**config.mk**
```make
export PLATFORM = asap7
export DESIGN_NAME = uart_rx
export DESIGN_NICKNAME = d
export VERILOG_FILES = /design/src/rtl/uart_rx.sv
export SDC_FILE = /design/constraint.sdc
export NUM_CORES = 1
export LEC_CHECK = 0
export BUFFER_PORTS_ARGS = -buffer_cell BUFx4_ASAP7_75t_R
export CAP_MARGIN = 40
export CELL_PAD_IN_SITES_DETAIL_PLACEMENT = 1
export CELL_PAD_IN_SITES_GLOBAL_PLACEMENT = 1
export CORE_MARGIN = 1.2
export CORE_UTILIZATION = 48
export CORNER = WC
export CTS_CLUSTER_DIAMETER = 15
export DETAILED_ROUTE_END_ITERATION = 8
export GPL_TIMING_DRIVEN = 1
export PLACE_DENSITY_LB_ADDON = 0.1
export REMOVE_ABC_BUFFERS = 1
export SLEW_MARGIN = 30
export SYNTH_ARGS = -nofsm -noshare
export SYNTH_HDL_FRONTEND = slang
export SYNTH_SLANG_ARGS = --single-unit
```
**constraint.sdc**
```tcl
# times in ps, capacitances in fF
create_clock -name clk_in -period 490 [get_ports clk_in]
set_input_delay 24.5 -clock clk_in [delete_from_list [all_inputs] [get_ports clk_in]]
set_output_delay 24.5 -clock clk_in [all_outputs]
set_load 0.5 [all_outputs]
```
**src/rtl/uart_rx.sv**
```systemverilog
// UART receiver: 2-flop line synchroniser, start-bit validation at half bit,
// mid-bit data/parity/stop sampling, one-entry output register with overrun flag.
module uart_rx #(
    parameter int DATA_BITS  = 8,
    parameter int OVERSAMPLE = 16
) (
    input  logic                 clk_in,
    input  logic                 rst_n,
    input  logic                 rx_clk,
    input  logic                 rx_in,
    input  logic                 parity_en,
    input  logic                 parity_odd,
    input  logic                 rd_en,
    output logic [DATA_BITS-1:0] rx_data,
    output logic                 rx_ready,
    output logic                 rx_busy,
    output logic                 parity_err,
    output logic                 frame_err,
    output logic                 overrun_err,
    output logic [2:0]           fsm_state
);

    localparam int TW = $clog2(OVERSAMPLE);
    localparam int BW = $clog2(DATA_BITS + 1);

    localparam logic [TW-1:0] T_HALF = TW'(OVERSAMPLE / 2 - 1);
    localparam logic [TW-1:0] T_LAST = TW'(OVERSAMPLE - 1);
    localparam logic [TW-1:0] T_ONE  = TW'(1);
    localparam logic [BW-1:0] B_LAST = BW'(DATA_BITS - 1);
    localparam logic [BW-1:0] B_ONE  = BW'(1);

    localparam logic [2:0] S_IDLE   = 3'd0;
    localparam logic [2:0] S_START  = 3'd1;
    localparam logic [2:0] S_DATA   = 3'd2;
    localparam logic [2:0] S_PARITY = 3'd3;
    localparam logic [2:0] S_STOP   = 3'd4;

    logic [2:0]           state;
    logic [TW-1:0]        tcnt;
    logic [BW-1:0]        bidx;
    logic [DATA_BITS-1:0] shreg;
    logic                 sync1, sync2, prev;
    logic                 p_en, p_odd, par_bad;
    logic                 rx_s;
    logic [TW-1:0]        tcnt_next;

    assign rx_s      = sync2;
    assign rx_busy   = (state != S_IDLE);
    assign fsm_state = state;
    assign tcnt_next = (tcnt == T_LAST) ? '0 : tcnt + T_ONE;

    always_ff @(posedge clk_in or negedge rst_n) begin
        if (!rst_n) begin
            state       <= S_IDLE;
            tcnt        <= '0;
            bidx        <= '0;
            shreg       <= '0;
            sync1       <= 1'b1;
            sync2       <= 1'b1;
            prev        <= 1'b1;
            p_en        <= 1'b0;
            p_odd       <= 1'b0;
            par_bad     <= 1'b0;
            rx_data     <= '0;
            rx_ready    <= 1'b0;
            parity_err  <= 1'b0;
            frame_err   <= 1'b0;
            overrun_err <= 1'b0;
        end else begin
            sync1 <= rx_in;
            sync2 <= sync1;
            // A read clears the flag; a frame completing in the same cycle wins below.
            if (rd_en) rx_ready <= 1'b0;
            if (rx_clk) begin
                prev <= rx_s;
                case (state)
                    S_IDLE: begin
                        if (!rx_s && prev) begin
                            tcnt  <= '0;
                            p_en  <= parity_en;
                            p_odd <= parity_odd;
                            state <= S_START;
                        end
                    end
                    S_START: begin
                        if (tcnt == T_HALF) begin
                            if (rx_s) begin
                                state <= S_IDLE;
                            end else begin
                                tcnt  <= '0;
                                bidx  <= '0;
                                state <= S_DATA;
                            end
                        end else begin
                            tcnt <= tcnt_next;
                        end
                    end
                    S_DATA: begin
                        tcnt <= tcnt_next;
                        if (tcnt == T_LAST) begin
                            shreg <= {rx_s, shreg[DATA_BITS-1:1]};
                            bidx  <= bidx + B_ONE;
                            if (bidx == B_LAST) state <= p_en ? S_PARITY : S_STOP;
                        end
                    end
                    S_PARITY: begin
                        tcnt <= tcnt_next;
                        if (tcnt == T_LAST) begin
                            par_bad <= (^shreg) ^ rx_s ^ p_odd;
                            state   <= S_STOP;
                        end
                    end
                    S_STOP: begin
                        tcnt <= tcnt_next;
                        if (tcnt == T_LAST) begin
                            rx_data     <= shreg;
                            frame_err   <= ~rx_s;
                            parity_err  <= p_en & par_bad;
                            overrun_err <= rx_ready & ~rd_en;
                            rx_ready    <= 1'b1;
                            state       <= S_IDLE;
                        end
                    end
                    default: state <= S_IDLE;
                endcase
            end
        end
    end

endmodule

```
== Yosys cells after proc, flatten, opt, wreduce, memory -nomap -nowiden ==
Index checks and enable logic that the tools add are counted.

* $add $sub $neg: 2
* Eq/ne operators: 15
* Muxes and demuxes: 21
* Bitwise logic cells: 6
* Reductions and logical operators: 15

{| class="wikitable"
|+ Operators by type and width
! cell !! number
|-
| two-way mux 4 bit || 6
|-
| two-way mux 3 bit || 7
|-
| one-hot mux 3 bit (5 select lines) || 1
|-
| inequality test 2 bit, second input constant || 7
|-
| one-hot mux 4 bit (3 select lines) || 1
|-
| AND reduction 3 bit || 4
|-
| adder 4 x 1 -> 4 bit, second input constant || 2
|-
| equality test 4 x 3 -> 1 bit, second input constant || 2
|-
| one-hot mux 4 bit (2 select lines) || 1
|-
| XOR reduction 8 bit || 1
|-
| AND reduction 7 bit || 1
|-
| equality test 3 x 2 -> 1 bit, second input constant || 2
|-
| nonzero test 3 bit || 2
|-
| AND reduction 5 bit || 1
|-
| equality test 4 bit, second input constant || 1
|-
| two-way mux 1 bit || 4
|-
| AND reduction 4 bit || 1
|-
| equality test 3 x 1 -> 1 bit, second input constant || 1
|-
| equality test 3 bit, second input constant || 1
|-
| zero test 3 bit || 1
|-
| inequality test 3 bit, second input constant || 1
|-
| OR reduction 3 bit || 1
|-
| bitwise AND 1 bit || 2
|-
| two-way mux 2 bit || 1
|-
| 5 further kinds || 7
|}

* Register bits after elaboration: 37
* Input port bits: 7

== Depth between registers and ports, before layout ==
Gate-level depths: netlist of run 1.

* Depth in word-level cells: 4
* Depth in mapped cells: 7
* Gate-level depth less buffers: 6

== Least setup slack after synthesis of run 1 ==
Ideal clock, no wire load.

* Path kind: reg2reg
* From: reg tcnt[1]
* To: reg parity_err
* Library setup time: 38.5 ps
* Arrival: 362.4 ps
* Required time: 451.5 ps
* Setup slack: 89.1 ps
* Cell stages (with the launch flop): 6
* Buffers on the path: 1
* Period minus slack after synthesis: 400.9 ps
* Cell sequence: DFFASRHQNx1 BUFx6f OR4x1 OR5x1 OR3x1 OAI21x1

* Longest elaborated chain between the ends: 2

{| class="wikitable"
|+ RTL lines
! element !! line !! text
|-
| from (decl) || 39 || <nowiki>logic [TW-1:0] tcnt;</nowiki>
|-
| from (signal assigned) || 95 || <nowiki>tcnt <= tcnt_next;</nowiki>
|-
| from (signal assigned) || 99 || <nowiki>tcnt <= tcnt_next;</nowiki>
|-
| from (signal assigned) || 107 || <nowiki>tcnt <= tcnt_next;</nowiki>
|-
| equality test 4 bit || 115 || <nowiki>if (tcnt == T_LAST) begin</nowiki>
|-
| AND reduction 3 bit (no line) || n/a ||
|-
| to (signal assigned) || 118 || <nowiki>parity_err <= p_en & par_bad;</nowiki>
|-
| to (decl) || 17 || <nowiki>output logic parity_err,</nowiki>
|}

Every way passes these cells.
A chain may end at the register's enable or synchronous reset.

== Final worst setup path of run 1 ==
* From: reg tcnt[2]
* To: reg shreg[0]

* Longest elaborated chain between the ends: 2

{| class="wikitable"
|+ RTL lines
! element !! line !! text
|-
| equality test 4 bit || 100 || <nowiki>if (tcnt == T_LAST) begin</nowiki>
|-
| AND reduction 3 bit (no line) || n/a ||
|-
| to (signal assigned) || 101 || <nowiki>shreg <= {rx_s, shreg[DATA_BITS-1:1]};</nowiki>
|-
| to (decl) || 41 || <nowiki>logic [DATA_BITS-1:0] shreg;</nowiki>
|}

Every way passes these cells.

==> summary.txt, run 1 <==
Outcome
  • Status: completed

STA
  • Slew @ Worst Pin: 154.5 ps
  • Final Max Slew Viols: 0
  • Final critical-path required period: between 400 and 500 ps
  • Achievable frequency: about 2300 MHz
  • Setup TNS: 0 ps
  • Final Hold Fails: 0
  • Unrepaired setup endpoints after global routing: false
  • Clock Skew: roughly 8.5 ps
  • Final setup violation count: 0
  • Final worst-path cycle share: about nine tenths
  • Slew margin rel.: about half

Clocking
  • H-tree levels: 2
  • Post-cts sizing count: 0
  • Setup Fix Bufs, Post-CTS: 0
  • Cts hold-fix bufs: 12
  • Reg clk slew, reported paths: approximately 52 ps
  • CTS Buf Count: 5
  • CTS Buffer Depth: 2
  • Clock Tree Root: BUFx2
  • Clk sinks: 37
  • Worst-Skew Late Latency: approximately 79 ps
  • Clock tree from TritonCTS: done

Global route
  • Vias in the first global route: about 2,000
  • Global route hottest layer: M3
  • First-pass GRT wire length: 919 µm
  • All-Layer GR Usage: just under 7%
  • Grt M3 use: ~15%
  • Grt ovf: 0
  • Largest net degree at the start of global routing: 35
  • M4 GRT Util: around 2.3%
  • M2 Use GR: ~15%

Synth
  • Synth Warn #: 1
  • Top_reg_cell synth: DFFASRHQNx1
  • Library cells used by synthesis: 31
  • Post-synthesis cell area: around 30 µm²
  • Yosys reg bits: 37
  • Asr flop ratio synth: 100.0%
  • Sequential area share after synthesis: roughly 48%
  • Mapped Cells: 199
  • Avg Inst Size Synth: around 0.15 µm²

Placement
  • Count of input and output buffers: 22
  • Placed Cells incl. Taps: between 300 and 400
  • Post-place instance area: about 34 µm²
  • DP HPWL: about 380 µm
  • Gp weighted congestion: between 0.5 and 0.6

Pwr
  • Worst VDD drop: approximately 0.0017 V
  • Total Power: around 0.28 mW
  • Leakage power: approximately 370 nW
  • PD cells: 7760 nW/µm²

Cells and area
  • Fin cells: 331
  • Design Area, Final: approximately 36 µm²
  • Final core occ: 61.81%
  • Net count, final: ~280
  • Inserted Diodes: 0
  • Most frequent cells in the layout: 37 x DFFASRHQNx1, 37 x TIEHIx1, 24 x INVx1, 24 x BUFx2, 22 x BUFx4
  • Share of layout cells above drive strength 1: between 30 and 40%
  • Area Growth Syn to Fin: 23.01%

Worst setup path
  • Crit path from: tcnt[2]
  • Critical path startpoint category: register
  • Worst EP arrival: 484 ps
  • Crit path kind: reg2reg
  • Critical path required time: about 540 ps
  • Reg2reg setup slack: 53 ps
  • Worst setup EP type: register
  • Critical-path cell list: OR4x1 > OR5x1 > AND2x2 > AOI21x1
  • Max incr delay on CP: between 100 and 150 ps
  • End of the critical path: shreg[0]
  • Reg-to-reg startpoint: tcnt[2]
  • R2r endpoint: shreg[0]
  • Crit Path Max Fanout: 9
  • Slowest cell on crit path: DFFASRHQNx1
  • Reg2reg path depth: 4

Min path
  • Hold Crit Class: in2reg

Floorplanning
  • Die Wd: 10.22 µm
  • I/O Pins: 23
  • Rows: 28
  • Initial Util: about half
  • Die Span Y: between 10 and 15 µm
  • Die area: 104.4 µm²
  • CORE AREA: 58.38 µm²

Drt
  • Final ANT Viol Nets: 0
  • Wire per inst: ~1.6 µm
  • DRC violations left: 0
  • Aggregate routed wire length: about 550 µm
  • Iteration-0 DRC Markers: 45
  • Total number of vias: ~2,100
  • Pre-Repair DR Iteration Count: 2
  • Vias per inst: approximately 6.3

Run
  • Max_cap viols: 0
## worst max-delay path, delay by kind of cell, from the launching register on
kind / cells / cell delay, ps
AOI/OAI and AO/OA: 1 / 18
DFF: 1 / 131
and+or+nand+nor: 3 / 256
## cell type report
class | instances | area [µm²]
fill | 444 | 22.29
sequential | 37 | 14.03
multi-input combinational | 124 | 12.99
timing repair buffer | 42 | 3.732
tap | 56 | 1.633
tie | 37 | 1.618
inverter | 27 | 1.239
clock buffer | 8 | 0.8456
## registers in the layout, indices dropped and copies added (netlist names)
register and cells:
rx_data 8, fsm_state 3, rx_s 1, par_bad 1, rx_ready 1, tcnt 4
bidx 4, overrun_err 1, sync1 1, p_en 1, frame_err 1, parity_err 1
p_odd 1, prev 1, shreg 8
## cells in the mapped netlist, types with 2 or more instances
cell / number / share of area [%]
AND5x1: 2 / 0.80
DFFASRHQNx1: 37 / 48
AO21x1: 5 / 1.5
AND2x2: 11 / 3.3
OA211x2: 4 / 1.6
BUFx6f: 3 / 1.5
AND4x1: 3 / 1.0
INVx1: 24 / 3.6
OR5x1: 4 / 1.6
AOI21x1: 9 / 3.6
OAI22x1: 2 / 0.99
BUFx2: 3 / 0.75
OR4x1: 3 / 1.0
NOR2x1: 4 / 1.2
OR3x1: 8 / 2.4
OAI21x1: 7 / 2.8
NAND2x1: 20 / 6.0
INVx2: 2 / 0.40
XNOR2x2: 8 / 4.4
AO21x2: 2 / 0.70
AND3x1: 7 / 2.1
OA21x2: 20 / 7.0
BUFx3: 3 / 0.89
## report_power, final
group / internal (mW) / leakage, nW / switching [mW]
clock network: 0.0231 / 14.1 / 0.0230
registers: 0.0866 / 93.0 / 0.0213
logic: 0.0689 / 264 / 0.0568
## cell families (layout without fill, tap and decap cells)
kind of cell	Yosys count	after routing	synth area share [%]
other cells	1	37	0.1491
xor+xnor	9	9	4.920
compound gates	50	50	18.69
simple gates	65	65	20.68
flops	37	37	47.81
buf+inv	37	77	7.753
## through the flow
| step | worst slack (ps) | hold slack (ps) |
|---|---|---|
| detailed placement | 61.17 | 43.32 |
| finish | 53.34 | 9.646 |
| floorplan | 33.75 | -18.34 |
| CTS | 54.08 | 2.041 |
| global placement | 67.03 | 43.01 |
| global route | 41.55 | 1.749 |
## worst min path at each step
| stage | startpoint | to | slack, ps | depth (start not counted) |
|---|---|---|---|---|
| after floorplan | rst_n | prev | -18 | 0 |
| after global placement | rx_in | sync1 | 43 | 1 |
| after detailed placement | rx_in | sync1 | 43 | 1 |
| after CTS | rd_en | rx_ready | 2 | 4 |
| after global routing | parity_en | p_en | 2 | 3 |
| final | parity_en | p_en | 10 | 3 |
## metal layers
layer	vias up	wire length [µm]	part of all wire, %
M5	0	19	3.5
M6	0	0	0
M1	777	-	-
M4	17	38	7.0
M7	-	0	0
M3	89	283	52
M2	1190	204	37
(Power assumes the default switching activity.)
==> run 2, diff against run 1 <==
Settings changed: REMOVE_ABC_BUFFERS 1 to unset.
==> summary.txt, run 2 (synthesized netlist as in run 1, its figures left out) <==
Cells and area
  • Share of layout cells above drive strength 1: 35.79%
  • Net count, final: ~280
  • Largest regs: rx_data: 8 flops, shreg: 8 flops
  • Area Growth Syn to Fin: 21.77%
  • Filler cell count: 450
  • Most frequent cells in the layout: 37 x DFFASRHQNx1, 37 x TIEHIx1, 24 x INVx1, 22 x BUFx4, 21 x BUFx2
  • Inserted Diodes: 0

Placement
  • Count of input and output buffers: 22
  • Pre-CTS WS: roughly 65 ps
  • DP HPWL: about 380 µm
  • Gp weighted congestion: 0.5387

Floorplanning
  • CORE AREA: ~58 µm²
  • Die Span Y: 10.22 µm
  • Rows: 28
  • I/O Pins: 23
  • Die Wd: 10.22 µm
  • Die area: ~100 µm²
  • Initial Util: about half

Worst setup path
  • Critical path startpoint category: register
  • Crit Path Max Fanout: 9
  • R2r endpoint: shreg[5]
  • Crit path from: tcnt[2]
  • Reg-to-reg startpoint: tcnt[2]
  • End of the critical path: shreg[5]
  • Reg2reg path depth: 4
  • Max incr delay on CP: between 100 and 150 ps
  • Critical-path cell list: OR4x1 > OR5x1 > AND2x2 > AOI21x1
  • Reg2reg setup slack: 61 ps
  • Crit path kind: reg2reg
  • Worst setup EP type: register
  • Worst EP arrival: about 470 ps
  • Slowest cell on crit path: DFFASRHQNx1
  • Critical path required time: about 530 ps

Run
  • Max_cap viols: 0

Clocking
  • Clk sinks: 37
  • Clock tree from TritonCTS: done
  • CTS Buf Count: 5
  • H-tree levels: 2
  • Post-cts sizing count: 0
  • Worst-Skew Late Latency: 75 ps
  • Reg clk slew, reported paths: ~47 ps
  • Clock Tree Root: BUFx2
  • CTS Buffer Depth: 2

Drt
  • Top Layer Used: M5
  • Aggregate routed wire length: 531 µm
  • Vias per inst: 6.122
  • Pre-Repair DR Iteration Count: 3
  • Wire per inst: about 1.6 µm
  • M4 wire length: 34 µm
  • Iteration-0 DRC Markers: 80
  • DRC violations left: 0
  • Wire length on M2: ~200 µm
  • Final ANT Viol Nets: 0
  • Total number of vias: between 2,000 and 2,500
  • M3 routed WL: 272 µm

Global route
  • Vias in the first global route: just under 2,000
  • All-Layer GR Usage: slightly below 7%
  • Grt ovf: 0
  • Largest net degree at the start of global routing: 35
  • First-pass GRT wire length: between 900 and 1000 µm

Pwr
  • Sw Pwr: a little under 0.1 mW
  • PD cells: roughly 7500 nW/µm²
  • Worst VDD drop: 0.001586 V
  • Sw frac: 36.57%
  • Combinational power share: between 40 and 50%
  • Sequential fraction of design power: 39.6%
  • Internal Power: 0.1702 mW
  • Leakage power: between 300 and 400 nW
  • Clock power share: 13.2%

STA
  • Final setup violation count: 0
  • Slew margin rel.: about half
  • Final Hold Fails: 0
  • Unrepaired setup endpoints after global routing: false
  • Slew @ Worst Pin: 156.2 ps
  • Setup ws final: 61.00 ps
  • Final worst-path cycle share: 87.55%
  • Final critical-path required period: 429.0 ps
  • Clock Skew: 7.041 ps
  • Final Max Slew Viols: 0
  • Achievable frequency: approximately 2300 MHz
  • Setup TNS: 0 ps

Min path
  • Hold Crit Class: in2async

Outcome
  • Status: completed
-- run 2: changes by cell type in the layout (fill, tap and decap cells not counted) --
cell | before | now
BUFx10 | 2 | 1
BUFx2 | 24 | 21
BUFx3 | 2 | 1
BUFx6f | 0 | 1
-- run 2: power by group through the flow --
stage | combinational [mW] | clock, mW | sequential [mW]
3_5_place_dp | 0.125 | 0 | 0.108
3_3_place_gp | 0.124 | 0 | 0.108
6_report | 0.127 | 0.0354 | 0.107
2_1_floorplan | 0.104 | 0 | 0.102
4_1_cts | 0.127 | 0.0362 | 0.106
5_1_grt | 0.135 | 0.0383 | 0.108
-- run 2: what timing repair did --
item                      in CTS  in global routing
hold buffers                  11                  1
hold endpoints to repair      43                  1
setup buffers                  0                  0
-- run 2: worst min path at each step --
stage / startpoint / endpoint / slack (ps) / depth (start not counted)
finish: rst_n / sync1 / 5 / 4
global route: rx_in / sync1 / 0.5 / 3
detailed placement: rx_in / sync1 / 43 / 1
global placement: rx_in / sync1 / 43 / 1
CTS: rst_n / rx_s / 0.1 / 4
floorplan: rst_n / prev / -18 / 0
-- run 2: critical path: cells and delay by family, from the launching register on --
kind / cells / cell delay (ps)
AOI/OAI and AO/OA: 1 / 18
DFF: 1 / 129
and+or+nand+nor: 3 / 251
-- run 2: routing by layer --
layer | global-route usage (%) | up-vias
M5 | 2.151 | 0
M6 | 0 | 0
M4 | 2.269 | 16
M1 | - | 771
M7 | 0 | -
M2 | 14.74 | 1150
M3 | 13.99 | 65
-- run 2: area by class of cell --
type	count	area [µm²]	area share, %
Tap cell	56	1.633	4.571
Multi-Input combinational cell	124	12.99	36.37
Timing Repair Buffer	40	3.645	10.20
Inverter	27	1.239	3.469
Sequential cell	37	14.03	39.27
Tie cell	37	1.618	4.531
Clock buffer	6	0.5686	1.592
-- run 2: per-stage QoR --
stage	power (mW)	instance area (µm²)	hold WS, ps	std cells	util (%)
after detailed placement	0.2336	34.26	43.08	309	58.69
final	0.2689	35.72	5.483	327	61.19
after global placement	0.2323	34.26	43.00	309	58.69
after floorplan	0.2063	30.91	-18.34	235	-
after CTS	0.2700	35.63	0.1421	326	61.04
after global routing	0.2811	35.72	0.5428	327	61.19
==> run 3, diff against run 2 <==
Settings changed: CORE_MARGIN 1.2 to 3.
==> summary.txt, run 3 (synthesized netlist as in run 1, its figures left out) <==
Drt
  • DRC violations left: 0
  • Vias per inst: 6.085
  • Final ANT Viol Nets: 0
  • Total number of vias: about 2,000
  • Iteration-0 DRC Markers: 73
  • Wire per inst: around 1.7 µm
  • Aggregate routed wire length: approximately 560 µm
  • Pre-Repair DR Iteration Count: 2

Worst setup path
  • Max incr delay on CP: roughly 140 ps
  • Reg-to-reg startpoint: tcnt[0]
  • Critical-path cell list: OR4x1 > OR5x1 > AND2x2 > AOI21x1
  • Worst EP arrival: approximately 480 ps
  • Reg2reg setup slack: between 50 and 60 ps
  • Reg2reg path depth: 4
  • Crit path buffers/inverters: 0
  • Critical path startpoint category: register
  • Crit Path Max Fanout: 9
  • Critical path required time: ~540 ps
  • WP depth: 4
  • Kind of cell adding the most delay to the critical path: simple AND/OR/NAND/NOR gates
  • Crit path kind: reg2reg
  • Slowest cell on crit path: DFFASRHQNx1
  • Worst setup EP type: register
  • R2r endpoint: shreg[4]

Global route
  • Global route hottest layer: M2
  • Grt M3 use: 7.394%
  • M4 GRT Util: approximately 1.7%
  • All-Layer GR Usage: 3.673%
  • Grt ovf: 0
  • M2 Use GR: 7.813%
  • Largest net degree at the start of global routing: 35
  • Vias in the first global route: between 1,500 and 2,000
  • First-pass GRT wire length: roughly 930 µm

Pwr
  • Worst VDD drop: about 0.0017 V
  • Leakage power: between 300 and 400 nW
  • PD cells: approximately 7700 nW/µm²

Cells and area
  • Reg area: around 14 µm²
  • Multi-input logic area: ~13 µm²
  • Filler cell count: ~450
  • Net count, final: 280
  • Inserted Diodes: 0
  • Share of layout cells above drive strength 1: 36.50%
  • Area Growth Syn to Fin: 22.76%
  • Most frequent cells in the layout: 37 x DFFASRHQNx1, 37 x TIEHIx1, 24 x INVx1, 23 x BUFx2, 22 x BUFx4
  • Largest regs: rx_data: 8 flops, shreg: 8 flops

STA
  • Setup ws final: between 50 and 60 ps
  • Hold_ws: 9.237 ps
  • Setup TNS: 0 ps
  • Final setup violation count: 0
  • Final worst-path cycle share: approximately 90%
  • Final Max Slew Viols: 0
  • Achievable frequency: 2282 MHz
  • Final Hold Fails: 0
  • Slew @ Worst Pin: about 160 ps
  • Clock Skew: just under 7 ps
  • Final critical-path required period: 438.3 ps
  • Unrepaired setup endpoints after global routing: false
  • Slew margin rel.: between 50% and 60%

Outcome
  • Status: completed

Clocking
  • CTS Buffer Depth: 2
  • Clock Tree Root: BUFx2
  • Clk sinks: 37
  • Clock tree from TritonCTS: done
  • CTS Buf Count: 5
  • H-tree levels: 2
  • Worst-Skew Late Latency: 77 ps
  • Reg clk slew, reported paths: roughly 53 ps

Min path
  • Min-delay src: parity_odd
  • Hold Crit Depth: 3
  • Worst hold path endpoint: p_odd
  • Hold Crit Class: in2reg

Floorplanning
  • Die Span Y: 13.82 µm
  • Rows: 28
  • Initial Util: between 40% and 50%
  • Die Wd: about 14 µm
  • CORE AREA: approximately 60 µm²
  • I/O Pins: 23
  • Die area: around 190 µm²

Placement
  • Pre-CTS WS: ~57 ps
  • Count of input and output buffers: 22
  • DP HPWL: 423.4 µm
  • Gp weighted congestion: between 0.5 and 0.6

Run
  • Max_cap viols: 0
[run 3: changes by cell type in the layout (fill, tap and decap cells not counted)]
cell,previous run,this run
BUFx2,21,23
BUFx10,1,2
BUFx6f,1,0
BUFx3,1,2
[run 3: tightest hold or removal path, cell delays in order]
cell and delay [ps]:
BUFx2 23, BUFx4 37, OA21x2 36
[run 3: how the worst max path moves through the flow]
| stage | start | endpoint | slack (ps) |
|---|---|---|---|
| floorplan | tcnt[1] | parity_err | 89 |
| global placement | tcnt[0] | shreg[5] | 64 |
| detailed placement | tcnt[0] | shreg[4] | 57 |
| CTS | tcnt[0] | shreg[4] | 52 |
| global route | tcnt[0] | shreg[6] | 40 |
| finish | tcnt[0] | shreg[4] | 52 |
[run 3: layer usage]
layer	routed length [µm]	share of wire (%)
M2	218	39
M3	283	50
M4	45	8.0
M5	16	2.8
M6	0	0
M7	0	0
[run 3: power breakdown]
group	switching, mW	internal [mW]
Clock	0.0224	0.0231
Sequential	0.0207	0.0866
Combinational	0.0573	0.0681
Total	0.100	0.178
[run 3: cell type report]
cell class / count / share of cell area (%)
Clock buffer: 8 / 2.348
Sequential cell: 37 / 38.95
Tie cell: 37 / 4.494
Tap cell: 56 / 4.534
Multi-Input combinational cell: 124 / 36.07
Inverter: 27 / 3.441
Timing Repair Buffer: 41 / 10.16
[run 3: repair_timing]
item	4_1_cts	5_1_grt
hold endpoints to repair	43	2
hold buffers	12	2
gates resized for setup	0	0
setup buffers	0	0
[run 3: per-stage QoR]
step	util, %	power (mW)	instance area [µm²]	std cells
5_1_grt	61.26	0.2914	36.01	330
3_3_place_gp	58.06	0.2329	34.13	308
2_1_floorplan	-	0.2063	30.91	235
4_1_cts	60.99	0.2806	35.85	328
3_5_place_dp	58.06	0.2344	34.13	308
6_report	61.26	0.2785	36.01	330
